This design was run with modified .lib files in place of the original ASAP7 PDK's. Gate delays, capacitances and power were changed (see the excerpt below), so these are not the results of the original ASAP7. The PDK's .lef, .gds and wire RC files are unchanged.

[src/rtl/cpu_core.sv]
`default_nettype none
// ============================================================================
// cpu_core : multi-cycle 16-bit load/store CPU (FETCH -> EXEC -> LDWAIT)
// Revision : 1.0
// ============================================================================
module cpu_core #(
  parameter int INSTRUCTION_WIDTH = 16,
  parameter int IMEM_ADDR_WIDTH   = 10,
  parameter int DATA_WIDTH        = 16,
  parameter int DMEM_ADDR_WIDTH   = 10,
  parameter int ACCEL_ID_WIDTH    = 4
) (
  input  logic                         clk,
  input  logic                         rst,
  output logic [IMEM_ADDR_WIDTH-1:0]   instr_mem_addr,
  input  logic [INSTRUCTION_WIDTH-1:0] instr_mem_data_0,
  input  logic [INSTRUCTION_WIDTH-1:0] instr_mem_data_1,
  output logic [DMEM_ADDR_WIDTH-1:0]   data_mem_addr,
  input  logic [DATA_WIDTH-1:0]        data_mem_read_data,
  output logic                         data_mem_write_enable,
  output logic [DATA_WIDTH-1:0]        data_mem_write_data,
  output logic [ACCEL_ID_WIDTH-1:0]    accel_id,
  input  logic                         accel_can_read,
  input  logic                         accel_can_write,
  output logic                         accel_read_enable,
  input  logic [DATA_WIDTH-1:0]        accel_read_data,
  output logic                         accel_write_enable,
  output logic [DATA_WIDTH-1:0]        accel_write_data
);

  typedef enum logic [1:0] {
    S_FETCH  = 2'd0,
    S_EXEC   = 2'd1,
    S_LDWAIT = 2'd2
  } state_t;

  localparam logic [3:0] c_op_add   = 4'h0;
  localparam logic [3:0] c_op_sub   = 4'h1;
  localparam logic [3:0] c_op_and   = 4'h2;
  localparam logic [3:0] c_op_or    = 4'h3;
  localparam logic [3:0] c_op_xor   = 4'h4;
  localparam logic [3:0] c_op_shl   = 4'h5;
  localparam logic [3:0] c_op_shr   = 4'h6;
  localparam logic [3:0] c_op_mul   = 4'h7;
  localparam logic [3:0] c_op_li    = 4'h8;
  localparam logic [3:0] c_op_ld    = 4'h9;
  localparam logic [3:0] c_op_st    = 4'hA;
  localparam logic [3:0] c_op_beq   = 4'hB;
  localparam logic [3:0] c_op_bne   = 4'hC;
  localparam logic [3:0] c_op_jmp   = 4'hD;
  localparam logic [3:0] c_op_accrd = 4'hE;
  localparam logic [3:0] c_op_accwr = 4'hF;

  state_t                       r_state;
  logic [IMEM_ADDR_WIDTH-1:0]   r_pc;
  logic [15:0]                  r_executed;
  logic [3:0]                   r_ld_rd;
  logic [DATA_WIDTH-1:0]        r_regs [16];

  logic [3:0]                   w_op;
  logic [3:0]                   w_rd;
  logic [3:0]                   w_rs1;
  logic [3:0]                   w_rs2;
  logic [DATA_WIDTH-1:0]        w_rd_val;
  logic [DATA_WIDTH-1:0]        w_rs1_val;
  logic [DATA_WIDTH-1:0]        w_rs2_val;
  logic [DATA_WIDTH-1:0]        w_alu;
  logic [IMEM_ADDR_WIDTH-1:0]   w_pc_next;
  logic                         w_exec;
  logic                         w_stall;
  logic                         w_exec_done;
  logic [3:0]                   w_rd2;
  logic                         w_rd2_write_enable;
  logic [DATA_WIDTH-1:0]        w_rd2_write_data;

  assign w_op  = instr_mem_data_0[15:12];
  assign w_rd  = instr_mem_data_0[11:8];
  assign w_rs1 = instr_mem_data_0[7:4];
  assign w_rs2 = instr_mem_data_0[3:0];

  // r0 is never written, so the read side forces it to zero
  assign w_rd_val  = (w_rd  == 4'd0) ? '0 : r_regs[w_rd];
  assign w_rs1_val = (w_rs1 == 4'd0) ? '0 : r_regs[w_rs1];
  assign w_rs2_val = (w_rs2 == 4'd0) ? '0 : r_regs[w_rs2];

  always_comb begin
    w_alu = '0;
    case (w_op)
      c_op_add: w_alu = w_rs1_val + w_rs2_val;
      c_op_sub: w_alu = w_rs1_val - w_rs2_val;
      c_op_and: w_alu = w_rs1_val & w_rs2_val;
      c_op_or:  w_alu = w_rs1_val | w_rs2_val;
      c_op_xor: w_alu = w_rs1_val ^ w_rs2_val;
      c_op_shl: w_alu = w_rs1_val << w_rs2_val[3:0];
      c_op_shr: w_alu = w_rs1_val >> w_rs2_val[3:0];
      c_op_mul: w_alu = w_rs1_val * w_rs2_val;
      default:  w_alu = '0;
    endcase
  end

  assign w_exec      = (r_state == S_EXEC);
  assign w_stall     = w_exec && (((w_op == c_op_accrd) && !accel_can_read) ||
                                  ((w_op == c_op_accwr) && !accel_can_write));
  assign w_exec_done = w_exec && !w_stall && (w_op != c_op_ld);

  always_comb begin
    w_pc_next = r_pc + IMEM_ADDR_WIDTH'(1);
    case (w_op)
      c_op_li:  w_pc_next = r_pc + IMEM_ADDR_WIDTH'(2);
      c_op_beq: w_pc_next = (w_rs1_val == w_rs2_val) ?
                            instr_mem_data_1[IMEM_ADDR_WIDTH-1:0] : r_pc + IMEM_ADDR_WIDTH'(2);
      c_op_bne: w_pc_next = (w_rs1_val != w_rs2_val) ?
                            instr_mem_data_1[IMEM_ADDR_WIDTH-1:0] : r_pc + IMEM_ADDR_WIDTH'(2);
      c_op_jmp: w_pc_next = instr_mem_data_1[IMEM_ADDR_WIDTH-1:0];
      default:  w_pc_next = r_pc + IMEM_ADDR_WIDTH'(1);
    endcase
  end

  always_comb begin
    w_rd2              = w_rd;
    w_rd2_write_enable = 1'b0;
    w_rd2_write_data   = w_alu;
    if (r_state == S_LDWAIT) begin
      w_rd2              = r_ld_rd;
      w_rd2_write_enable = 1'b1;
      w_rd2_write_data   = data_mem_read_data;
    end else if (w_exec_done) begin
      if (!w_op[3]) begin
        w_rd2_write_enable = 1'b1;
      end else if (w_op == c_op_li) begin
        w_rd2_write_enable = 1'b1;
        w_rd2_write_data   = instr_mem_data_1;
      end else if (w_op == c_op_accrd) begin
        w_rd2_write_enable = 1'b1;
        w_rd2_write_data   = accel_read_data;
      end
    end
  end

  always_ff @(posedge clk) begin
    if (w_rd2_write_enable && (w_rd2 != 4'd0)) begin
      r_regs[w_rd2] <= w_rd2_write_data;
    end
  end

  // Memory and accelerator strobes are driven straight from EXEC decode so the
  // synchronous memories sample them at the edge that completes the cycle.
  assign instr_mem_addr        = r_pc;
  assign data_mem_addr         = (w_exec && ((w_op == c_op_ld) || (w_op == c_op_st))) ?
                                 w_rs1_val[DMEM_ADDR_WIDTH-1:0] : '0;
  assign data_mem_write_enable = w_exec && (w_op == c_op_st);
  assign data_mem_write_data   = data_mem_write_enable ? w_rd_val : '0;
  assign accel_id              = (w_exec && ((w_op == c_op_accrd) || (w_op == c_op_accwr))) ?
                                 ACCEL_ID_WIDTH'(w_rs1) : '0;
  assign accel_read_enable     = w_exec_done && (w_op == c_op_accrd);
  assign accel_write_enable    = w_exec_done && (w_op == c_op_accwr);
  assign accel_write_data      = accel_write_enable ? w_rd_val : '0;

  always_ff @(posedge clk or negedge rst) begin
    if (!rst) begin
      r_state    <= S_FETCH;
      r_pc       <= '0;
      r_executed <= '0;
      r_ld_rd    <= '0;
    end else begin
      case (r_state)
        S_FETCH: r_state <= S_EXEC;
        S_EXEC: begin
          if (w_op == c_op_ld) begin
            r_ld_rd <= w_rd;
            r_state <= S_LDWAIT;
          end else if (!w_stall) begin
            r_pc       <= w_pc_next;
            r_executed <= r_executed + 16'd1;
            r_state    <= S_FETCH;
          end
        end
        S_LDWAIT: begin
          r_pc       <= r_pc + IMEM_ADDR_WIDTH'(1);
          r_executed <= r_executed + 16'd1;
          r_state    <= S_FETCH;
        end
        default: r_state <= S_FETCH;
      endcase
    end
  end

endmodule
`default_nettype wire

[config.mk]
export PLATFORM = asap7
export DESIGN_NAME = cpu_core
export DESIGN_NICKNAME = d
export VERILOG_FILES = /design/src/rtl/cpu_core.sv
export SDC_FILE = /design/constraint.sdc
export NUM_CORES = 1
export LEC_CHECK = 0
export ABC_AREA = 1
export BC_NLDM_LIB_FILES = /design/modified/asap7sc7p5t_AO_RVT_FF_nldm_211120.lib /design/modified/asap7sc7p5t_INVBUF_RVT_FF_nldm_220122.lib /design/modified/asap7sc7p5t_OA_RVT_FF_nldm_211120.lib /design/modified/asap7sc7p5t_SIMPLE_RVT_FF_nldm_211120.lib /design/modified/asap7sc7p5t_SEQ_RVT_FF_nldm_220123.lib
export BUFFER_PORTS_ARGS = -buffer_cell BUFx2_ASAP7_75t_R
export CAP_MARGIN = 20
export CORE_UTILIZATION = 23
export CORNER = BC
export DETAILED_ROUTE_END_ITERATION = 8
export SYNTH_ARGS = -nofsm -noshare
export SYNTH_HDL_FRONTEND = slang
export SYNTH_SLANG_ARGS = --single-unit
[constraint.sdc]
# times in ps, capacitances in fF
create_clock -name clk -period 710 [get_ports clk]
set_input_delay 106.5 -clock clk [delete_from_list [all_inputs] [get_ports clk]]
set_output_delay 106.5 -clock clk [all_outputs]
set_load 1 [all_outputs]
[asap7_excerpts/config.mk]
# Excerpt of asap7/config.mk
# The design's config.mk overrides what is set with ?=.
export DONT_USE_CELLS          = *x1p*_ASAP7* *xp*_ASAP7*
export DONT_USE_CELLS          += SDF* ICG*
export MIN_ROUTING_LAYER       ?= M2
export MIN_CLK_ROUTING_LAYER   ?= M4
export MAX_ROUTING_LAYER       ?= M7
[asap7_excerpts/tech.lef]
# Excerpt of asap7/lef/asap7_tech_1x_201209.lef
LAYER M2
  TYPE ROUTING ;
  DIRECTION HORIZONTAL ;
  WIDTH 0.018 ;
  PITCH 0.045 0.036 ;
END M2
LAYER M3
  TYPE ROUTING ;
  DIRECTION VERTICAL ;
  PITCH 0.036 ;
  WIDTH 0.018 ;
END M3
LAYER M4
  TYPE ROUTING ;
  DIRECTION HORIZONTAL ;
  PITCH 0.048 ;
  WIDTH 0.024 ;
END M4
LAYER M5
  TYPE ROUTING ;
  DIRECTION VERTICAL ;
  PITCH 0.048 ;
  WIDTH 0.024 ;
END M5
LAYER M6
  TYPE ROUTING ;
  DIRECTION HORIZONTAL ;
  PITCH 0.064 ;
  WIDTH 0.032 ;
END M6
LAYER M7
  TYPE ROUTING ;
  DIRECTION VERTICAL ;
  PITCH 0.064 ;
  WIDTH 0.032 ;
  TYPE ROUTING ;
  DIRECTION VERTICAL ;
END M7
# Excerpt of asap7/lef/asap7sc7p5t_28_R_1x_220121a.lef
SITE asap7sc7p5t
  CLASS CORE ;
  SIZE 0.054 BY 0.270 ;
END asap7sc7p5t
[asap7_excerpts/setRC.tcl]
# Excerpt of asap7/setRC.tcl
# kohm/um and fF/um, for estimates until the routed wires are extracted.
set_layer_rc -layer M2 -resistance 4.62311E-02 -capacitance 1.84542E-01
set_layer_rc -layer M3 -resistance 3.63251E-02 -capacitance 1.53955E-01
set_layer_rc -layer M4 -resistance 2.03083E-02 -capacitance 1.89434E-01
set_layer_rc -layer M5 -resistance 1.93005E-02 -capacitance 1.71593E-01
set_layer_rc -layer M6 -resistance 1.18619E-02 -capacitance 1.76146E-01
set_layer_rc -layer M7 -resistance 1.25311E-02 -capacitance 1.47030E-01
set_wire_rc -signal -resistance 3.23151E-02 -capacitance 1.73323E-01
set_wire_rc -clock -resistance 5.13971E-02 -capacitance 1.44549E-01
[asap7_excerpts/modified/cells.lib]
/* modified .lib: these are not the original PDK's values */
/* An excerpt, not the whole library; the values are the modified ones that the flow read. It holds,
   for a selection of cell families, the type with the most total area after synthesis of the first
   run. Some cells of the worst setup path after synthesis of the first run are included. Delay
   tables are given for some arcs of that path, cut to the rows and columns near its slews and
   loads. Where several tables fit an arc's edges, the slowest sets its delay; tables that set no
   delay on this path are left out. The other tables are samples, cut to their first index points.
   Units and nominal conditions, the same in each file, are given once. Everything else is left out.
   */
/* /design/modified/asap7sc7p5t_AO_RVT_FF_nldm_211120.lib (modified) */
library (asap7sc7p5t_AO_RVT_FF_nldm_211120) {
  delay_model : table_lookup;
  capacitive_load_unit (1,ff);
  leakage_power_unit : "1pW";
  time_unit : "1ps";
  voltage_unit : "1V";
  input_threshold_pct_fall : 50;
  input_threshold_pct_rise : 50;
  nom_voltage : 0.77;
  output_threshold_pct_fall : 50;
  output_threshold_pct_rise : 50;
  slew_lower_threshold_pct_fall : 10;
  slew_lower_threshold_pct_rise : 10;
  slew_upper_threshold_pct_fall : 90;
  slew_upper_threshold_pct_rise : 90;
  lu_table_template (delay_template_7x7_x1) {
    variable_1 : input_net_transition;
    variable_2 : total_output_net_capacitance;
  }
  cell (AO21x1_ASAP7_75t_R) {
    area : 0.08748;
    leakage_power () {
      value : 91.8569;
    }
    pin (Y) {
      direction : output;
      function : "(A1 * A2) + (B)";
    }
    pin (A1) {
      direction : input;
      capacitance : 0.514607;
      rise_capacitance : 0.514607;
      fall_capacitance : 0.507626;
    }
    pin (A2) {
      direction : input;
      capacitance : 0.526364;
      rise_capacitance : 0.526364;
      fall_capacitance : 0.526221;
    }
    pin (B) {
      direction : input;
      capacitance : 0.526604;
      rise_capacitance : 0.520259;
      fall_capacitance : 0.526604;
    }
  }
  cell (AOI22x1_ASAP7_75t_R) {
    area : 0.1458;
    pin (Y) {
      direction : output;
      function : "(!A1 * !B1) + (!A1 * !B2) + (!A2 * !B1) + (!A2 * !B2)";
      timing () {
        related_pin : "A1";
        timing_sense : negative_unate;
        timing_type : combinational;
        when : "(A2 * !B1 * B2)";
        cell_rise (delay_template_7x7_x1) {
          index_1 ("5, 10");
          index_2 ("0.72, 1.44, 2.88");
          values ( \
            "11.1702, 13.5419, 18.1247", \
            "13.0816, 15.4418, 20.0979" \
          );
        }
      }
    }
    pin (A1) {
      direction : input;
      capacitance : 0.995095;
      rise_capacitance : 0.995095;
      fall_capacitance : 0.980994;
    }
    pin (A2) {
      direction : input;
      capacitance : 1.10802;
      rise_capacitance : 1.10802;
      fall_capacitance : 1.10766;
    }
    pin (B1) {
      direction : input;
      capacitance : 0.915648;
      rise_capacitance : 0.915042;
      fall_capacitance : 0.915648;
    }
    pin (B2) {
      direction : input;
      capacitance : 1.0363;
      rise_capacitance : 1.02418;
      fall_capacitance : 1.0363;
    }
  }
}
/* /design/modified/asap7sc7p5t_INVBUF_RVT_FF_nldm_220122.lib (modified) */
library (asap7sc7p5t_INVBUF_RVT_FF_nldm_211120) {
  lu_table_template (delay_template_7x7_x1) {
    variable_1 : input_net_transition;
    variable_2 : total_output_net_capacitance;
  }
  cell (BUFx2_ASAP7_75t_R) {
    area : 0.0729;
    leakage_power () {
      value : 109.593;
    }
    pin (Y) {
      direction : output;
      function : "A";
    }
    pin (A) {
      direction : input;
      capacitance : 0.611665;
      rise_capacitance : 0.611665;
      fall_capacitance : 0.611308;
    }
  }
  cell (BUFx4f_ASAP7_75t_R) {
    area : 0.11664;
    pin (Y) {
      direction : output;
      function : "A";
      timing () {
        related_pin : "A";
        timing_sense : positive_unate;
        timing_type : combinational;
        cell_rise (delay_template_7x7_x1) {
          index_1 ("10, 20, 40, 80");
          index_2 ("2.88, 5.76, 11.52, 23.04");
          values ( \
            "10.6844, 12.4517, 15.6198, 21.6379", \
            "12.7154, 14.4876, 17.6418, 23.6385", \
            "15.4294, 17.2595, 20.4837, 26.5021", \
            "18.9673, 20.8714, 24.1116, 30.156" \
          );
        }
      }
    }
    pin (A) {
      direction : input;
      capacitance : 1.15535;
      rise_capacitance : 1.15535;
      fall_capacitance : 1.15475;
    }
  }
  cell (INVx1_ASAP7_75t_R) {
    area : 0.04374;
    leakage_power () {
      value : 47.9458;
    }
    pin (Y) {
      direction : output;
      function : "!A";
      timing () {
        related_pin : "A";
        timing_sense : negative_unate;
        timing_type : combinational;
        cell_fall (delay_template_7x7_x1) {
          index_1 ("10, 20");
          index_2 ("1.44, 2.88, 5.76");
          values ( \
            "5.95253, 8.52727, 13.4809", \
            "7.62015, 10.7692, 15.9369" \
          );
        }
      }
    }
    pin (A) {
      direction : input;
      capacitance : 0.806785;
      rise_capacitance : 0.80674;
      fall_capacitance : 0.806785;
    }
  }
}
/* /design/modified/asap7sc7p5t_OA_RVT_FF_nldm_211120.lib (modified) */
library (asap7sc7p5t_OA_RVT_FF_nldm_211120) {
  lu_table_template (delay_template_7x7_x1) {
    variable_1 : input_net_transition;
    variable_2 : total_output_net_capacitance;
  }
  power_lut_template (power_template_7x7_x1) {
    variable_1 : input_transition_time;
    variable_2 : total_output_net_capacitance;
  }
  cell (OAI21x1_ASAP7_75t_R) {
    area : 0.11664;
    leakage_power () {
      value : 77.8384;
    }
    pin (Y) {
      direction : output;
      function : "(!A1 * !A2) + (!B)";
      timing () {
        related_pin : "A2";
        timing_sense : negative_unate;
        timing_type : combinational;
        cell_fall (delay_template_7x7_x1) {
          index_1 ("10, 20");
          index_2 ("0.72, 1.44");
          values ( \
            "4.85752, 5.94979", \
            "5.77224, 7.0064" \
          );
        }
      }
      internal_power () {
        related_pin : "B";
        when : "(!A1 * A2)";
        rise_power (power_template_7x7_x1) {
          index_1 ("5, 10");
          index_2 ("0.72, 1.44, 2.88");
          values ( \
            "0.578347, 0.58953, 0.605084", \
            "0.564949, 0.571697, 0.585955" \
          );
        }
      }
    }
    pin (A1) {
      direction : input;
      capacitance : 1.05333;
      rise_capacitance : 1.05333;
      fall_capacitance : 1.04118;
    }
    pin (A2) {
      direction : input;
      capacitance : 0.917082;
      rise_capacitance : 0.915968;
      fall_capacitance : 0.917082;
    }
    pin (B) {
      direction : input;
      capacitance : 1.17206;
      rise_capacitance : 1.17153;
      fall_capacitance : 1.17206;
    }
  }
}
/* /design/modified/asap7sc7p5t_SIMPLE_RVT_FF_nldm_211120.lib (modified) */
library (asap7sc7p5t_SIMPLE_RVT_FF_nldm_250407) {
  lu_table_template (delay_template_7x7) {
    variable_1 : input_net_transition;
    variable_2 : total_output_net_capacitance;
  }
  power_lut_template (power_template_7x7) {
    variable_1 : input_transition_time;
    variable_2 : total_output_net_capacitance;
  }
  cell (AND2x2_ASAP7_75t_R) {
    area : 0.08748;
    cell_leakage_power : 111.495;
    leakage_power () {
      value : 111.495;
    }
    pin (Y) {
      direction : output;
      function : "(A * B)";
      timing () {
        related_pin : "A";
        timing_sense : positive_unate;
        timing_type : combinational;
        cell_rise (delay_template_7x7) {
          index_1 ("5, 10");
          index_2 ("1.44, 2.88");
          values ( \
            "10.8483, 12.7058", \
            "11.5723, 13.4281" \
          );
        }
      }
    }
    pin (A) {
      direction : input;
      capacitance : 0.492008;
      rise_capacitance : 0.492008;
      fall_capacitance : 0.482185;
    }
    pin (B) {
      direction : input;
      capacitance : 0.502;
      rise_capacitance : 0.501241;
      fall_capacitance : 0.502;
    }
  }
  cell (FAx1_ASAP7_75t_R) {
    area : 0.20412;
    cell_leakage_power : 130.887;
    leakage_power () {
      value : 130.887;
    }
    pin (CON) {
      direction : output;
      function : "(!A * !B) + (!A * !CI) + (!B * !CI)";
    }
    pin (SN) {
      direction : output;
      function : "(A * B * !CI) + (A * !B * CI) + (!A * B * CI) + (!A * !B * !CI)";
    }
    pin (A) {
      direction : input;
      capacitance : 2.4928;
      rise_capacitance : 2.4928;
      fall_capacitance : 2.49051;
    }
    pin (B) {
      direction : input;
      capacitance : 2.73522;
      rise_capacitance : 2.73123;
      fall_capacitance : 2.73522;
    }
    pin (CI) {
      direction : input;
      capacitance : 2.01457;
      rise_capacitance : 2.01183;
      fall_capacitance : 2.01457;
    }
  }
  cell (MAJx2_ASAP7_75t_R) {
    area : 0.13122;
    pin (Y) {
      direction : output;
      function : "(A * B) + (A * C) + (B * C)";
      timing () {
        related_pin : "A";
        timing_sense : positive_unate;
        timing_type : combinational;
        when : "(B * !C)";
        cell_fall (delay_template_7x7) {
          index_1 ("5, 10");
          index_2 ("1.44, 2.88");
          values ( \
            "12.3869, 14.0728", \
            "13.3438, 15.0215" \
          );
        }
      }
    }
    pin (A) {
      direction : input;
      capacitance : 0.805309;
      rise_capacitance : 0.805309;
      fall_capacitance : 0.804935;
    }
    pin (B) {
      direction : input;
      capacitance : 1.52585;
      rise_capacitance : 1.51237;
      fall_capacitance : 1.52585;
    }
    pin (C) {
      direction : input;
      capacitance : 1.31401;
      rise_capacitance : 1.3109;
      fall_capacitance : 1.31401;
    }
  }
  cell (NAND2x1_ASAP7_75t_R) {
    area : 0.08748;
    cell_leakage_power : 100.771;
    leakage_power () {
      value : 100.771;
    }
    pin (Y) {
      direction : output;
      function : "(!A) + (!B)";
      timing () {
        related_pin : "B";
        timing_sense : negative_unate;
        timing_type : combinational;
        cell_rise (delay_template_7x7) {
          index_1 ("10, 20, 40, 80");
          index_2 ("0.72, 1.44, 2.88");
          values ( \
            "8.89641, 11.3047, 15.8348", \
            "11.4527, 14.6376, 19.6819", \
            "15.1959, 19.3686, 25.9907", \
            "20.8045, 26.2989, 34.98" \
          );
        }
      }
      internal_power () {
        related_pin : "B";
        rise_power (power_template_7x7) {
          index_1 ("5, 10");
          index_2 ("0.72, 1.44");
          values ( \
            "0.32633, 0.356784", \
            "0.297632, 0.324054" \
          );
        }
      }
    }
    pin (A) {
      direction : input;
      capacitance : 1.17609;
      rise_capacitance : 1.17609;
      fall_capacitance : 1.13939;
    }
    pin (B) {
      direction : input;
      capacitance : 1.1778;
      rise_capacitance : 1.17604;
      fall_capacitance : 1.1778;
    }
  }
  cell (NOR2x1_ASAP7_75t_R) {
    area : 0.08748;
    cell_leakage_power : 38.5332;
    leakage_power () {
      value : 38.5332;
    }
    pin (Y) {
      direction : output;
      function : "(!A * !B)";
      timing () {
        related_pin : "B";
        timing_sense : negative_unate;
        timing_type : combinational;
        cell_fall (delay_template_7x7) {
          index_1 ("5, 10");
          index_2 ("0.72, 1.44");
          values ( \
            "4.72696, 6.22214", \
            "5.81687, 7.4393" \
          );
        }
      }
    }
    pin (A) {
      direction : input;
      capacitance : 0.980496;
      rise_capacitance : 0.947475;
      fall_capacitance : 0.980496;
    }
    pin (B) {
      direction : input;
      capacitance : 0.993771;
      rise_capacitance : 0.993771;
      fall_capacitance : 0.992007;
    }
  }
  cell (OR2x2_ASAP7_75t_R) {
    area : 0.08748;
    cell_leakage_power : 149.519;
    leakage_power () {
      value : 149.519;
    }
    pin (Y) {
      direction : output;
      function : "(A) + (B)";
      timing () {
        related_pin : "B";
        timing_sense : positive_unate;
        timing_type : combinational;
        cell_fall (delay_template_7x7) {
          index_1 ("5, 10");
          index_2 ("1.44, 2.88");
          values ( \
            "11.3575, 13.0706", \
            "12.401, 14.1171" \
          );
        }
      }
    }
    pin (A) {
      direction : input;
      capacitance : 0.545413;
      rise_capacitance : 0.533435;
      fall_capacitance : 0.545413;
    }
    pin (B) {
      direction : input;
      capacitance : 0.54344;
      rise_capacitance : 0.54344;
      fall_capacitance : 0.542897;
    }
  }
  cell (TIEHIx1_ASAP7_75t_R) {
    area : 0.04374;
    cell_leakage_power : 0.804307;
    leakage_power () {
      value : 0.804307;
    }
    pin (H) {
      direction : output;
      function : "1";
    }
  }
  cell (XOR2x2_ASAP7_75t_R) {
    area : 0.16038;
    cell_leakage_power : 184.532;
    leakage_power () {
      value : 184.532;
    }
    pin (Y) {
      direction : output;
      function : "(A * !B) + (!A * B)";
      timing () {
        related_pin : "A";
        timing_sense : non_unate;
        timing_type : combinational;
        cell_rise (delay_template_7x7) {
          index_1 ("5, 10, 20");
          index_2 ("1.44, 2.88");
          values ( \
            "17.1338, 19.0513", \
            "18.2221, 20.1427", \
            "20.1149, 22.0372" \
          );
        }
      }
    }
    pin (A) {
      direction : input;
      capacitance : 1.09541;
      rise_capacitance : 1.01059;
      fall_capacitance : 1.09541;
    }
    pin (B) {
      direction : input;
      capacitance : 1.18991;
      rise_capacitance : 1.18991;
      fall_capacitance : 1.18272;
    }
  }
}
/* /design/modified/asap7sc7p5t_SEQ_RVT_FF_nldm_220123.lib (modified) */
library (asap7sc7p5t_SEQ_RVT_FF_nldm_220123) {
  lu_table_template (delay_template_7x7) {
    variable_1 : input_net_transition;
    variable_2 : total_output_net_capacitance;
  }
  power_lut_template (passive_power_template_7x1) {
    variable_1 : input_transition_time;
  }
  cell (DFFHQNx1_ASAP7_75t_R) {
    area : 0.2916;
    leakage_power () {
      value : 194.4;
    }
    pin (QN) {
      direction : output;
      function : "IQN";
      timing () {
        related_pin : "CLK";
        timing_sense : non_unate;
        timing_type : rising_edge;
        cell_rise (delay_template_7x7) {
          index_1 ("5, 10");
          index_2 ("0.72, 1.44, 2.88");
          values ( \
            "31.0545, 34.1193, 39.1303", \
            "32.5016, 35.5298, 40.5464" \
          );
        }
      }
    }
    pin (CLK) {
      direction : input;
      capacitance : 0.490689;
      rise_capacitance : 0.486402;
      fall_capacitance : 0.490689;
      internal_power () {
        when : "(!D * !QN)";
        fall_power (passive_power_template_7x1) {
          index_1 ("5, 10, 20");
          values ( \
            "0.948919, 0.94126, 0.934443" \
          );
        }
      }
    }
    pin (D) {
      direction : input;
      capacitance : 0.584069;
      rise_capacitance : 0.584069;
      fall_capacitance : 0.582101;
    }
    ff (IQN,IQNN) {
      clocked_on : "CLK";
      next_state : "!D";
    }
  }
}
(results with the modified .lib)
Cells and area after synthesis of the first run, for the excerpt's cell types
Cells by type
  DFFHQNx1: count 240, area 69.984 um^2
  OAI21x1: count 486, area 56.687 um^2
  NAND2x1: count 484, area 42.340 um^2
  NOR2x1: count 365, area 31.930 um^2
  INVx1: count 526, area 23.007 um^2
  AO21x1: count 234, area 20.470 um^2
  FAx1: count 78, area 15.921 um^2
  AND2x2: count 168, area 14.697 um^2
  BUFx2: count 198, area 14.434 um^2
  XOR2x2: count 89, area 14.274 um^2
  OR2x2: count 35, area 3.062 um^2
  MAJx2: count 11, area 1.443 um^2
  BUFx4f: count 9, area 1.050 um^2
  AOI22x1: count 7, area 1.021 um^2
  TIEHIx1: count 1, area 0.044 um^2
  types not in the excerpt (30): count 740, area 93.749 um^2
  all cells: count 3671, area 404.114 um^2

Cell delays on the worst setup path before layout of the first run
Ideal clock, no wire load.
Start of the path
  path kind: input port to flip-flop
  arrival at the input port: 106.5 ps
Arcs
  BUFx2: arc A->Y, edges rise->rise, input slew 0.0 ps, load capacitance 5.24 fF, cell delay 13.1 ps, output arrival 119.6 ps
  INVx1: arc A->Y, edges rise->fall, input slew 14.2 ps, load capacitance 2.39 fF, cell delay 8.5 ps, output arrival 128.1 ps
  BUFx2: arc A->Y, edges fall->fall, input slew 11.1 ps, load capacitance 8.88 fF, cell delay 19.4 ps, output arrival 147.5 ps
  BUFx3: arc A->Y, edges fall->fall, input slew 19.1 ps, load capacitance 9.60 fF, cell delay 18.6 ps, output arrival 166.0 ps
  OAI21x1: arc A1->Y, edges fall->rise, input slew 14.7 ps, load capacitance 2.00 fF, cell delay 9.6 ps, output arrival 175.6 ps
  OAI22x1: arc A1->Y, edges rise->fall, input slew 13.0 ps, load capacitance 3.61 fF, cell delay 10.7 ps, output arrival 186.4 ps
  BUFx2: arc A->Y, edges fall->fall, input slew 15.9 ps, load capacitance 7.25 fF, cell delay 19.0 ps, output arrival 205.3 ps
  BUFx2: arc A->Y, edges fall->fall, input slew 16.1 ps, load capacitance 8.94 fF, cell delay 20.6 ps, output arrival 226.0 ps
  BUFx2: arc A->Y, edges fall->fall, input slew 19.3 ps, load capacitance 10.18 fF, cell delay 22.5 ps, output arrival 248.5 ps
  NAND2x1: arc B->Y, edges fall->rise, input slew 21.6 ps, load capacitance 2.73 fF, cell delay 19.6 ps, output arrival 268.1 ps
  FAx1: arc B->SN, edges rise->fall, input slew 24.6 ps, load capacitance 3.94 fF, cell delay 47.5 ps, output arrival 315.6 ps
  INVx1: arc A->Y, edges fall->rise, input slew 40.2 ps, load capacitance 3.05 fF, cell delay 16.5 ps, output arrival 332.1 ps
  (+12 left out)
  MAJx2: arc A->Y, edges fall->fall, input slew 8.7 ps, load capacitance 1.72 fF, cell delay 13.4 ps, output arrival 517.9 ps
  OR2x2: arc B->Y, edges fall->fall, input slew 6.5 ps, load capacitance 1.53 fF, cell delay 11.8 ps, output arrival 529.7 ps
  AOI22x1: arc A1->Y, edges fall->rise, input slew 5.8 ps, load capacitance 1.96 fF, cell delay 15.5 ps, output arrival 545.1 ps
  AO21x1: arc A1->Y, edges rise->rise, input slew 28.6 ps, load capacitance 0.54 fF, cell delay 18.6 ps, output arrival 563.8 ps
  OA21x2: arc B->Y, edges rise->rise, input slew 9.0 ps, load capacitance 1.01 fF, cell delay 11.2 ps, output arrival 575.0 ps
  XOR2x2: arc A->Y, edges rise->rise, input slew 5.7 ps, load capacitance 0.99 fF, cell delay 16.7 ps, output arrival 591.6 ps
  NOR2x1: arc B->Y, edges rise->fall, input slew 5.7 ps, load capacitance 0.62 fF, cell delay 4.7 ps, output arrival 596.3 ps
  OR4x1: arc A->Y, edges fall->fall, input slew 9.2 ps, load capacitance 0.55 fF, cell delay 15.3 ps, output arrival 611.6 ps
  OR2x2: arc A->Y, edges fall->fall, input slew 6.3 ps, load capacitance 0.92 fF, cell delay 11.2 ps, output arrival 622.9 ps
  OAI21x1: arc A2->Y, edges fall->rise, input slew 4.7 ps, load capacitance 5.74 fF, cell delay 14.1 ps, output arrival 636.9 ps
  BUFx4f: arc A->Y, edges rise->rise, input slew 26.8 ps, load capacitance 9.16 fF, cell delay 17.3 ps, output arrival 654.2 ps
  OAI21x1: arc A2->Y, edges rise->fall, input slew 13.2 ps, load capacitance 0.58 fF, cell delay 4.9 ps, output arrival 659.2 ps
At the end point
  arrival: 659.2 ps
  required time: 703.0 ps
  setup slack: 43.8 ps

(results with the modified .lib)
==> results of run 1 <==
## worst max path at each step
stage,start,endpoint,slack [ps],cells past startpoint
CTS,instr_mem_data_0[4],r_regs[1][14],82,31
floorplan,instr_mem_data_0[2],r_regs[14][14],44,36
finish,instr_mem_data_0[5],r_regs[1][14],69,32
global placement,instr_mem_data_0[5],r_regs[13][14],28,32
global route,instr_mem_data_0[4],r_regs[14][14],60,31
detailed placement,instr_mem_data_0[4],r_regs[12][14],17,31
## layout make-up
cell class / instances / area [um2] / share of cell area
multi-input cells: 2601 / 282 / 0.675
flip-flops and latches: 256 / 76.0 / 0.182
inverters: 550 / 24.6 / 0.0588
repair buffers: 201 / 16.9 / 0.0404
well taps: 386 / 11.3 / 0.0269
clock buffers: 18 / 5.10 / 0.0122
clock inverters: 10 / 1.28 / 0.00307
tie cells: 16 / 0.700 / 0.00167
## per-layer routing
layer / global-route usage / vias to the layer above
M1: - / 11786
M2: 0.187 / 18694
M3: 0.158 / 2493
M4: 0.0268 / 145
M5: 0.0102 / 0
M6: 0 / 0
M7: 0 / -
## where the power goes
part / switching [mW] / internal (mW)
Combinational: 1.53 / 1.16
Clock: 0.230 / 0.172
Sequential: 0.188 / 1.21
## metrics by stage
step	instance area (um2)	utilization	total power, mW	hold WS, ps	cells
global placement	411	0.236	4.09	36.0	4007
floorplan	405	-	3.81	35.1	3686
detailed placement	411	0.236	4.10	36.9	4009
finish	418	0.240	4.50	36.8	4038
CTS	418	0.240	4.49	37.0	4037
global route	418	0.240	4.63	37.5	4038
## cells in the mapped netlist, drive strengths merged, types with 11 or more instances
master and count:
AO21 234, OAI22 77, XOR2 93, XNOR2 18
AND2 170, AND3 50, BUF 263, OA221 18
OR4 27, OA21 161, DFFASRHQN 16, DFFHQN 240
NOR2 385, MAJ 11, AOI21 27, NAND2 489
OAI21 486, AO32 15, AO221 72, INV 550
FA 78, OR2 35, OA211 105
## flip-flops by register name (all words and copies together) (netlist names)
| name | count |
|---|---|
| instr_mem_addr | 10 |
| r_ld_rd | 4 |
| r_regs | 240 |
| r_state | 2 |
## cells by family after synthesis
logic type	after synthesis
compound gates	1220
xor+xnor	111
fa+ha+maj	89
buf+inv	813
flops	256
other cells	1
simple gates	1181
## placed cells by master, fill, tap and decap left out, types with 8 or more instances in the layout
cell type | netlist | final
AND5x1 | 9 | 9
OR4x1 | 27 | 27
INVx3 | 6 | 8
DFFASRHQNx1 | 16 | 16
AOI221x1 | 9 | 9
AO32x1 | 15 | 15
OR2x2 | 35 | 35
AND3x1 | 50 | 50
BUFx2 | 198 | 124
MAJx2 | 11 | 11
AO221x1 | 72 | 72
OAI21x1 | 486 | 486
OA21x2 | 161 | 161
OA221x2 | 18 | 18
XNOR2x2 | 18 | 18
NOR2x2 | 20 | 20
XOR2x2 | 89 | 89
TIEHIx1 | 1 | 16
DFFHQNx1 | 240 | 240
BUFx16f | 0 | 16
OAI22x1 | 77 | 77
NOR2x1 | 365 | 365
AO21x1 | 234 | 234
BUFx3 | 42 | 67
AND2x2 | 168 | 168
OA211x2 | 105 | 105
FAx1 | 78 | 78
INVx2 | 16 | 16
NAND2x1 | 484 | 484
INVx1 | 526 | 526
AOI21x1 | 27 | 27
==> metrics.cfg, run 1 <==
[run_status]
status = finished, final reports clean

[worst_setup_path]
critPathCaptureType = flip-flop
worstSetupStartpointType = primary input
critPathMaxStageDelay_ps = 38
crit_family = simple AND/OR/NAND/NOR gates
r2r-start = r_regs[7][1]
critPathRequiredTime_ps = 757
ff2ff_setup_slack_ps = 135
reg2reg_to = r_regs[1][14]
reg2reg_depth = 31
slowest_stage = FAx1
cp_num_buf_inv = 5
arrival_ps = 688
critPathKind = in -> reg
cp_max_fo = 24
crit_top_cell = NOR2x1

[logic_synthesis]
synth_largest_area_cell = DFFHQNx1
synth_top_area_frac = 0.173
synthCells = 3671
yosys.area_share.simple = 0.263
ys_warn_count = 2
yosys.area_share.xor_xnor = 0.0442
syn_area_per_cell_um2 = 0.110
yosysSeqAreaShare = 0.188
synthTopCellsByArea = DFFHQNx1, OAI21x1, NAND2x1
syn_area_um2 = 404
synth_comb_area_leader = compound AO/OA/AOI/OAI gates
synth-compound-area-share = 0.349
synthFlopType = DFFHQNx1
synthAdderAreaFrac = 0.0430
ys_async_sr_fraction = 0.0625
synth_seq_cells = 256
synth_cell_types = 45

[routing]
wire_per_inst_um = 3.26
wl_m2_mm = 4.85
ant_nets = 0
wl_m3_mm = 6.26
dr.pass1.iters = 4
route.m4.wl_mm = 1.77
via_per_inst = 8.20
drtIter0Drc = 835
vias = 33118
dr.max_layer_used = M5
wl_mm = 13.1
drc_errors = 0

[timing]
tightest_slew_ps = 200
max_slew_margin = 0.376
fin_crit_ps = 641
finalSetupTns_ps = 0
hold_violations = 0
rsz0062_at_grt = no
finalCritPeriodShare = 0.903
setup_slack_ps = 68.9
fin_skew_ps = 10.6
final-setup-viol-count = 0
slew_viol_final = 0
timing.fmax_mhz = 1560

[power_and_ir_drop]
power_density_nw_per_um2 = 10800
vdd_ir_drop_max_v = 0.00570
power.leakage_nw = 299

[clock_tree]
cts_resized = 0
postCtsSetupBuffers = 0
cts_buffers = 16
cts_hold_buf = 0
path_clk_slew_ps = 12
htreeDepth = 1
cts.sinks = 256
insertion_delay_ps = 60
cts_buffer_depth = 3
cts_tree = built
cts-root-buf = BUFx8

[finish]
fin_nets = 3788
fillers = 7665
syn_to_final_growth_pct = 3.46
antenna_cells_inserted = 0
drive_above_1_share = 0.244

[floorplanning]
die_area_um2 = 1930
start_util = 0.232
fp.dieH_um = 43.9
core-area_um2 = 1740
die_width_um = 43.9
rows = 154
ios = 127

[run]
drv_cap = 0

[worst_hold_path]
holdCritPathClass = reg -> reg
whs_path_depth = 1
hold_path_end = instr_mem_addr[4]
min_from = instr_mem_addr[4]

[placement]
dp_slack_ps = 17.3
place.gp.congestion = 0.615
port_buffers = 126
dp_hpwl_mm = 9.66

[grt]
grt_start_max_net_pins = 105
track_usage = 0.0786
overflow = 0
grt_pass1_wl_mm = 18.5
grt_pass1_vias = 28025

Power figures use the tool's default switching activity.
==> inputs of run 2 (changes only) <==
Settings changed: CELL_PAD_IN_SITES_DETAIL_PLACEMENT set to 1, CELL_PAD_IN_SITES_GLOBAL_PLACEMENT set to 1, PLACE_DENSITY_LB_ADDON set to 0.1.
(results with the modified .lib)
==> metrics.cfg, run 2 (synthesis results as in run 1) <==
[grt]
grt_pass1_wl_mm = 22.7
grt_pass1_vias = 29405
grt_start_max_net_pins = 76
track_usage = 0.101
overflow = 0

[worst_setup_path]
critPathKind = in -> reg
arrival_ps = 690
ff2ff_setup_slack_ps = 134
critPathCaptureType = flip-flop
r2r-start = r_regs[15][7]
cp_max_fo = 24
crit_top_cell = FAx1
reg2reg_depth = 29
reg2reg_to = r_regs[13][15]
worstSetupStartpointType = primary input
slowest_stage = FAx1
critPathMaxStageDelay_ps = 38
critPathRequiredTime_ps = 758

[finish]
fin_nets = 3835
fin_area_um2 = 423
seq_area_um2 = 76.0
syn_to_final_growth_pct = 4.78
largest-register = r_regs
drive_above_1_share = 0.254
multi_input_area_um2 = 282
fillers = 9248
largest_reg_flops = 240
layout_commonest_cell = INVx1
final_cell_mix = INVx1, OAI21x1, NAND2x1
postLayoutCoreUtil = 0.243
stdcell_count = 4086
antenna_cells_inserted = 0

[timing]
final-setup-viol-count = 0
max_slew_margin = 0.203
timing.fmax_mhz = 1560
fin_skew_ps = 11.3
finalSetupTns_ps = 0
fin_crit_ps = 643
rsz0062_at_grt = no
slew_viol_final = 0
finalCritPeriodShare = 0.905
hold_violations = 0
tightest_slew_ps = 255

[clock_tree]
cts-root-buf = BUFx8
cts_buffer_depth = 3
cts_resized = 0
postCtsSetupBuffers = 0
path_clk_slew_ps = 10
cts_buffers = 18
cts_hold_buf = 0
cts.sinks = 256
insertion_delay_ps = 62
htreeDepth = 1
cts_tree = built

[routing]
wire_per_inst_um = 4.13
ant_nets = 0
via_per_inst = 8.13
vias = 33201
wl_mm = 16.9
dr.pass1.iters = 4
drtIter0Drc = 532
drc_errors = 0

[run]
drv_cap = 0

[floorplanning]
ios = 127
rows = 154
core-area_um2 = 1740
start_util = 0.232
die_width_um = 43.9
fp.dieH_um = 43.9
die_area_um2 = 1930

[placement]
dp_hpwl_mm = 12.5
port_buffers = 126
place.gp.congestion = 0.583
placed_area_um2 = 416
dp.cells = 4054

[power_and_ir_drop]
power_density_nw_per_um2 = 10900
power.leakage_nw = 307
vdd_ir_drop_max_v = 0.00266
p_total_mw = 4.62

[worst_hold_path]
min_from = instr_mem_addr[4]
holdCritPathClass = reg -> reg
hold_path_end = instr_mem_addr[4]
whs_path_depth = 1

[run_status]
status = finished, final reports clean

run 2: power breakdown:
group / internal [mW] / switching [mW]
logic: 1.18 / 1.58
registers: 1.21 / 0.190
clock network: 0.217 / 0.236
total: 2.61 / 2.01
run 2: cell type report:
class / count / area share
Multi-Input combinational cell: 2601 / 0.667
Tap cell: 386 / 0.0266
Sequential cell: 256 / 0.180
Timing Repair Buffer: 246 / 0.0499
Inverter: 550 / 0.0581
Clock inverter: 5 / 0.00176
Clock buffer: 26 / 0.0160
Tie cell: 16 / 0.00165
run 2: worst max-delay path by stage:
stage / startpoint / end / slack, ps / cells past startpoint
6_report: instr_mem_data_0[4] / r_regs[13][14] / 67 / 32
5_1_grt: instr_mem_data_0[4] / r_regs[13][14] / 47 / 32
4_1_cts: instr_mem_data_0[5] / r_regs[13][14] / 82 / 32
3_5_place_dp: instr_mem_data_0[5] / r_regs[13][14] / 18 / 32
3_3_place_gp: instr_mem_data_0[5] / r_regs[13][14] / 20 / 32
2_1_floorplan: instr_mem_data_0[2] / r_regs[14][14] / 44 / 36
run 2: through the flow:
step                      hold WS (ps)  setup WS, ps
after floorplan                   35.1          43.8
after global placement            36.3          19.5
after detailed placement          36.7          17.5
after CTS                         36.8          82.0
after global routing              38.1          47.1
final                             36.8          67.5
run 2: critical path: cells and delay by family:
kind / cells / cell delay, ps
simple gates: 6 / 75
compound gates: 10 / 173
xor+xnor: 2 / 36
fa+ha+maj: 5 / 129
buf+inv: 9 / 132
run 2: layer usage:
metal  track usage  wire [um]  up-vias
M7               0          0        -
M6               0          0        0
M5         0.00800        178        0
M4          0.0110        596       95
M3           0.220       8570     1090
M2           0.248       7520    20135
M1               -          -    11881
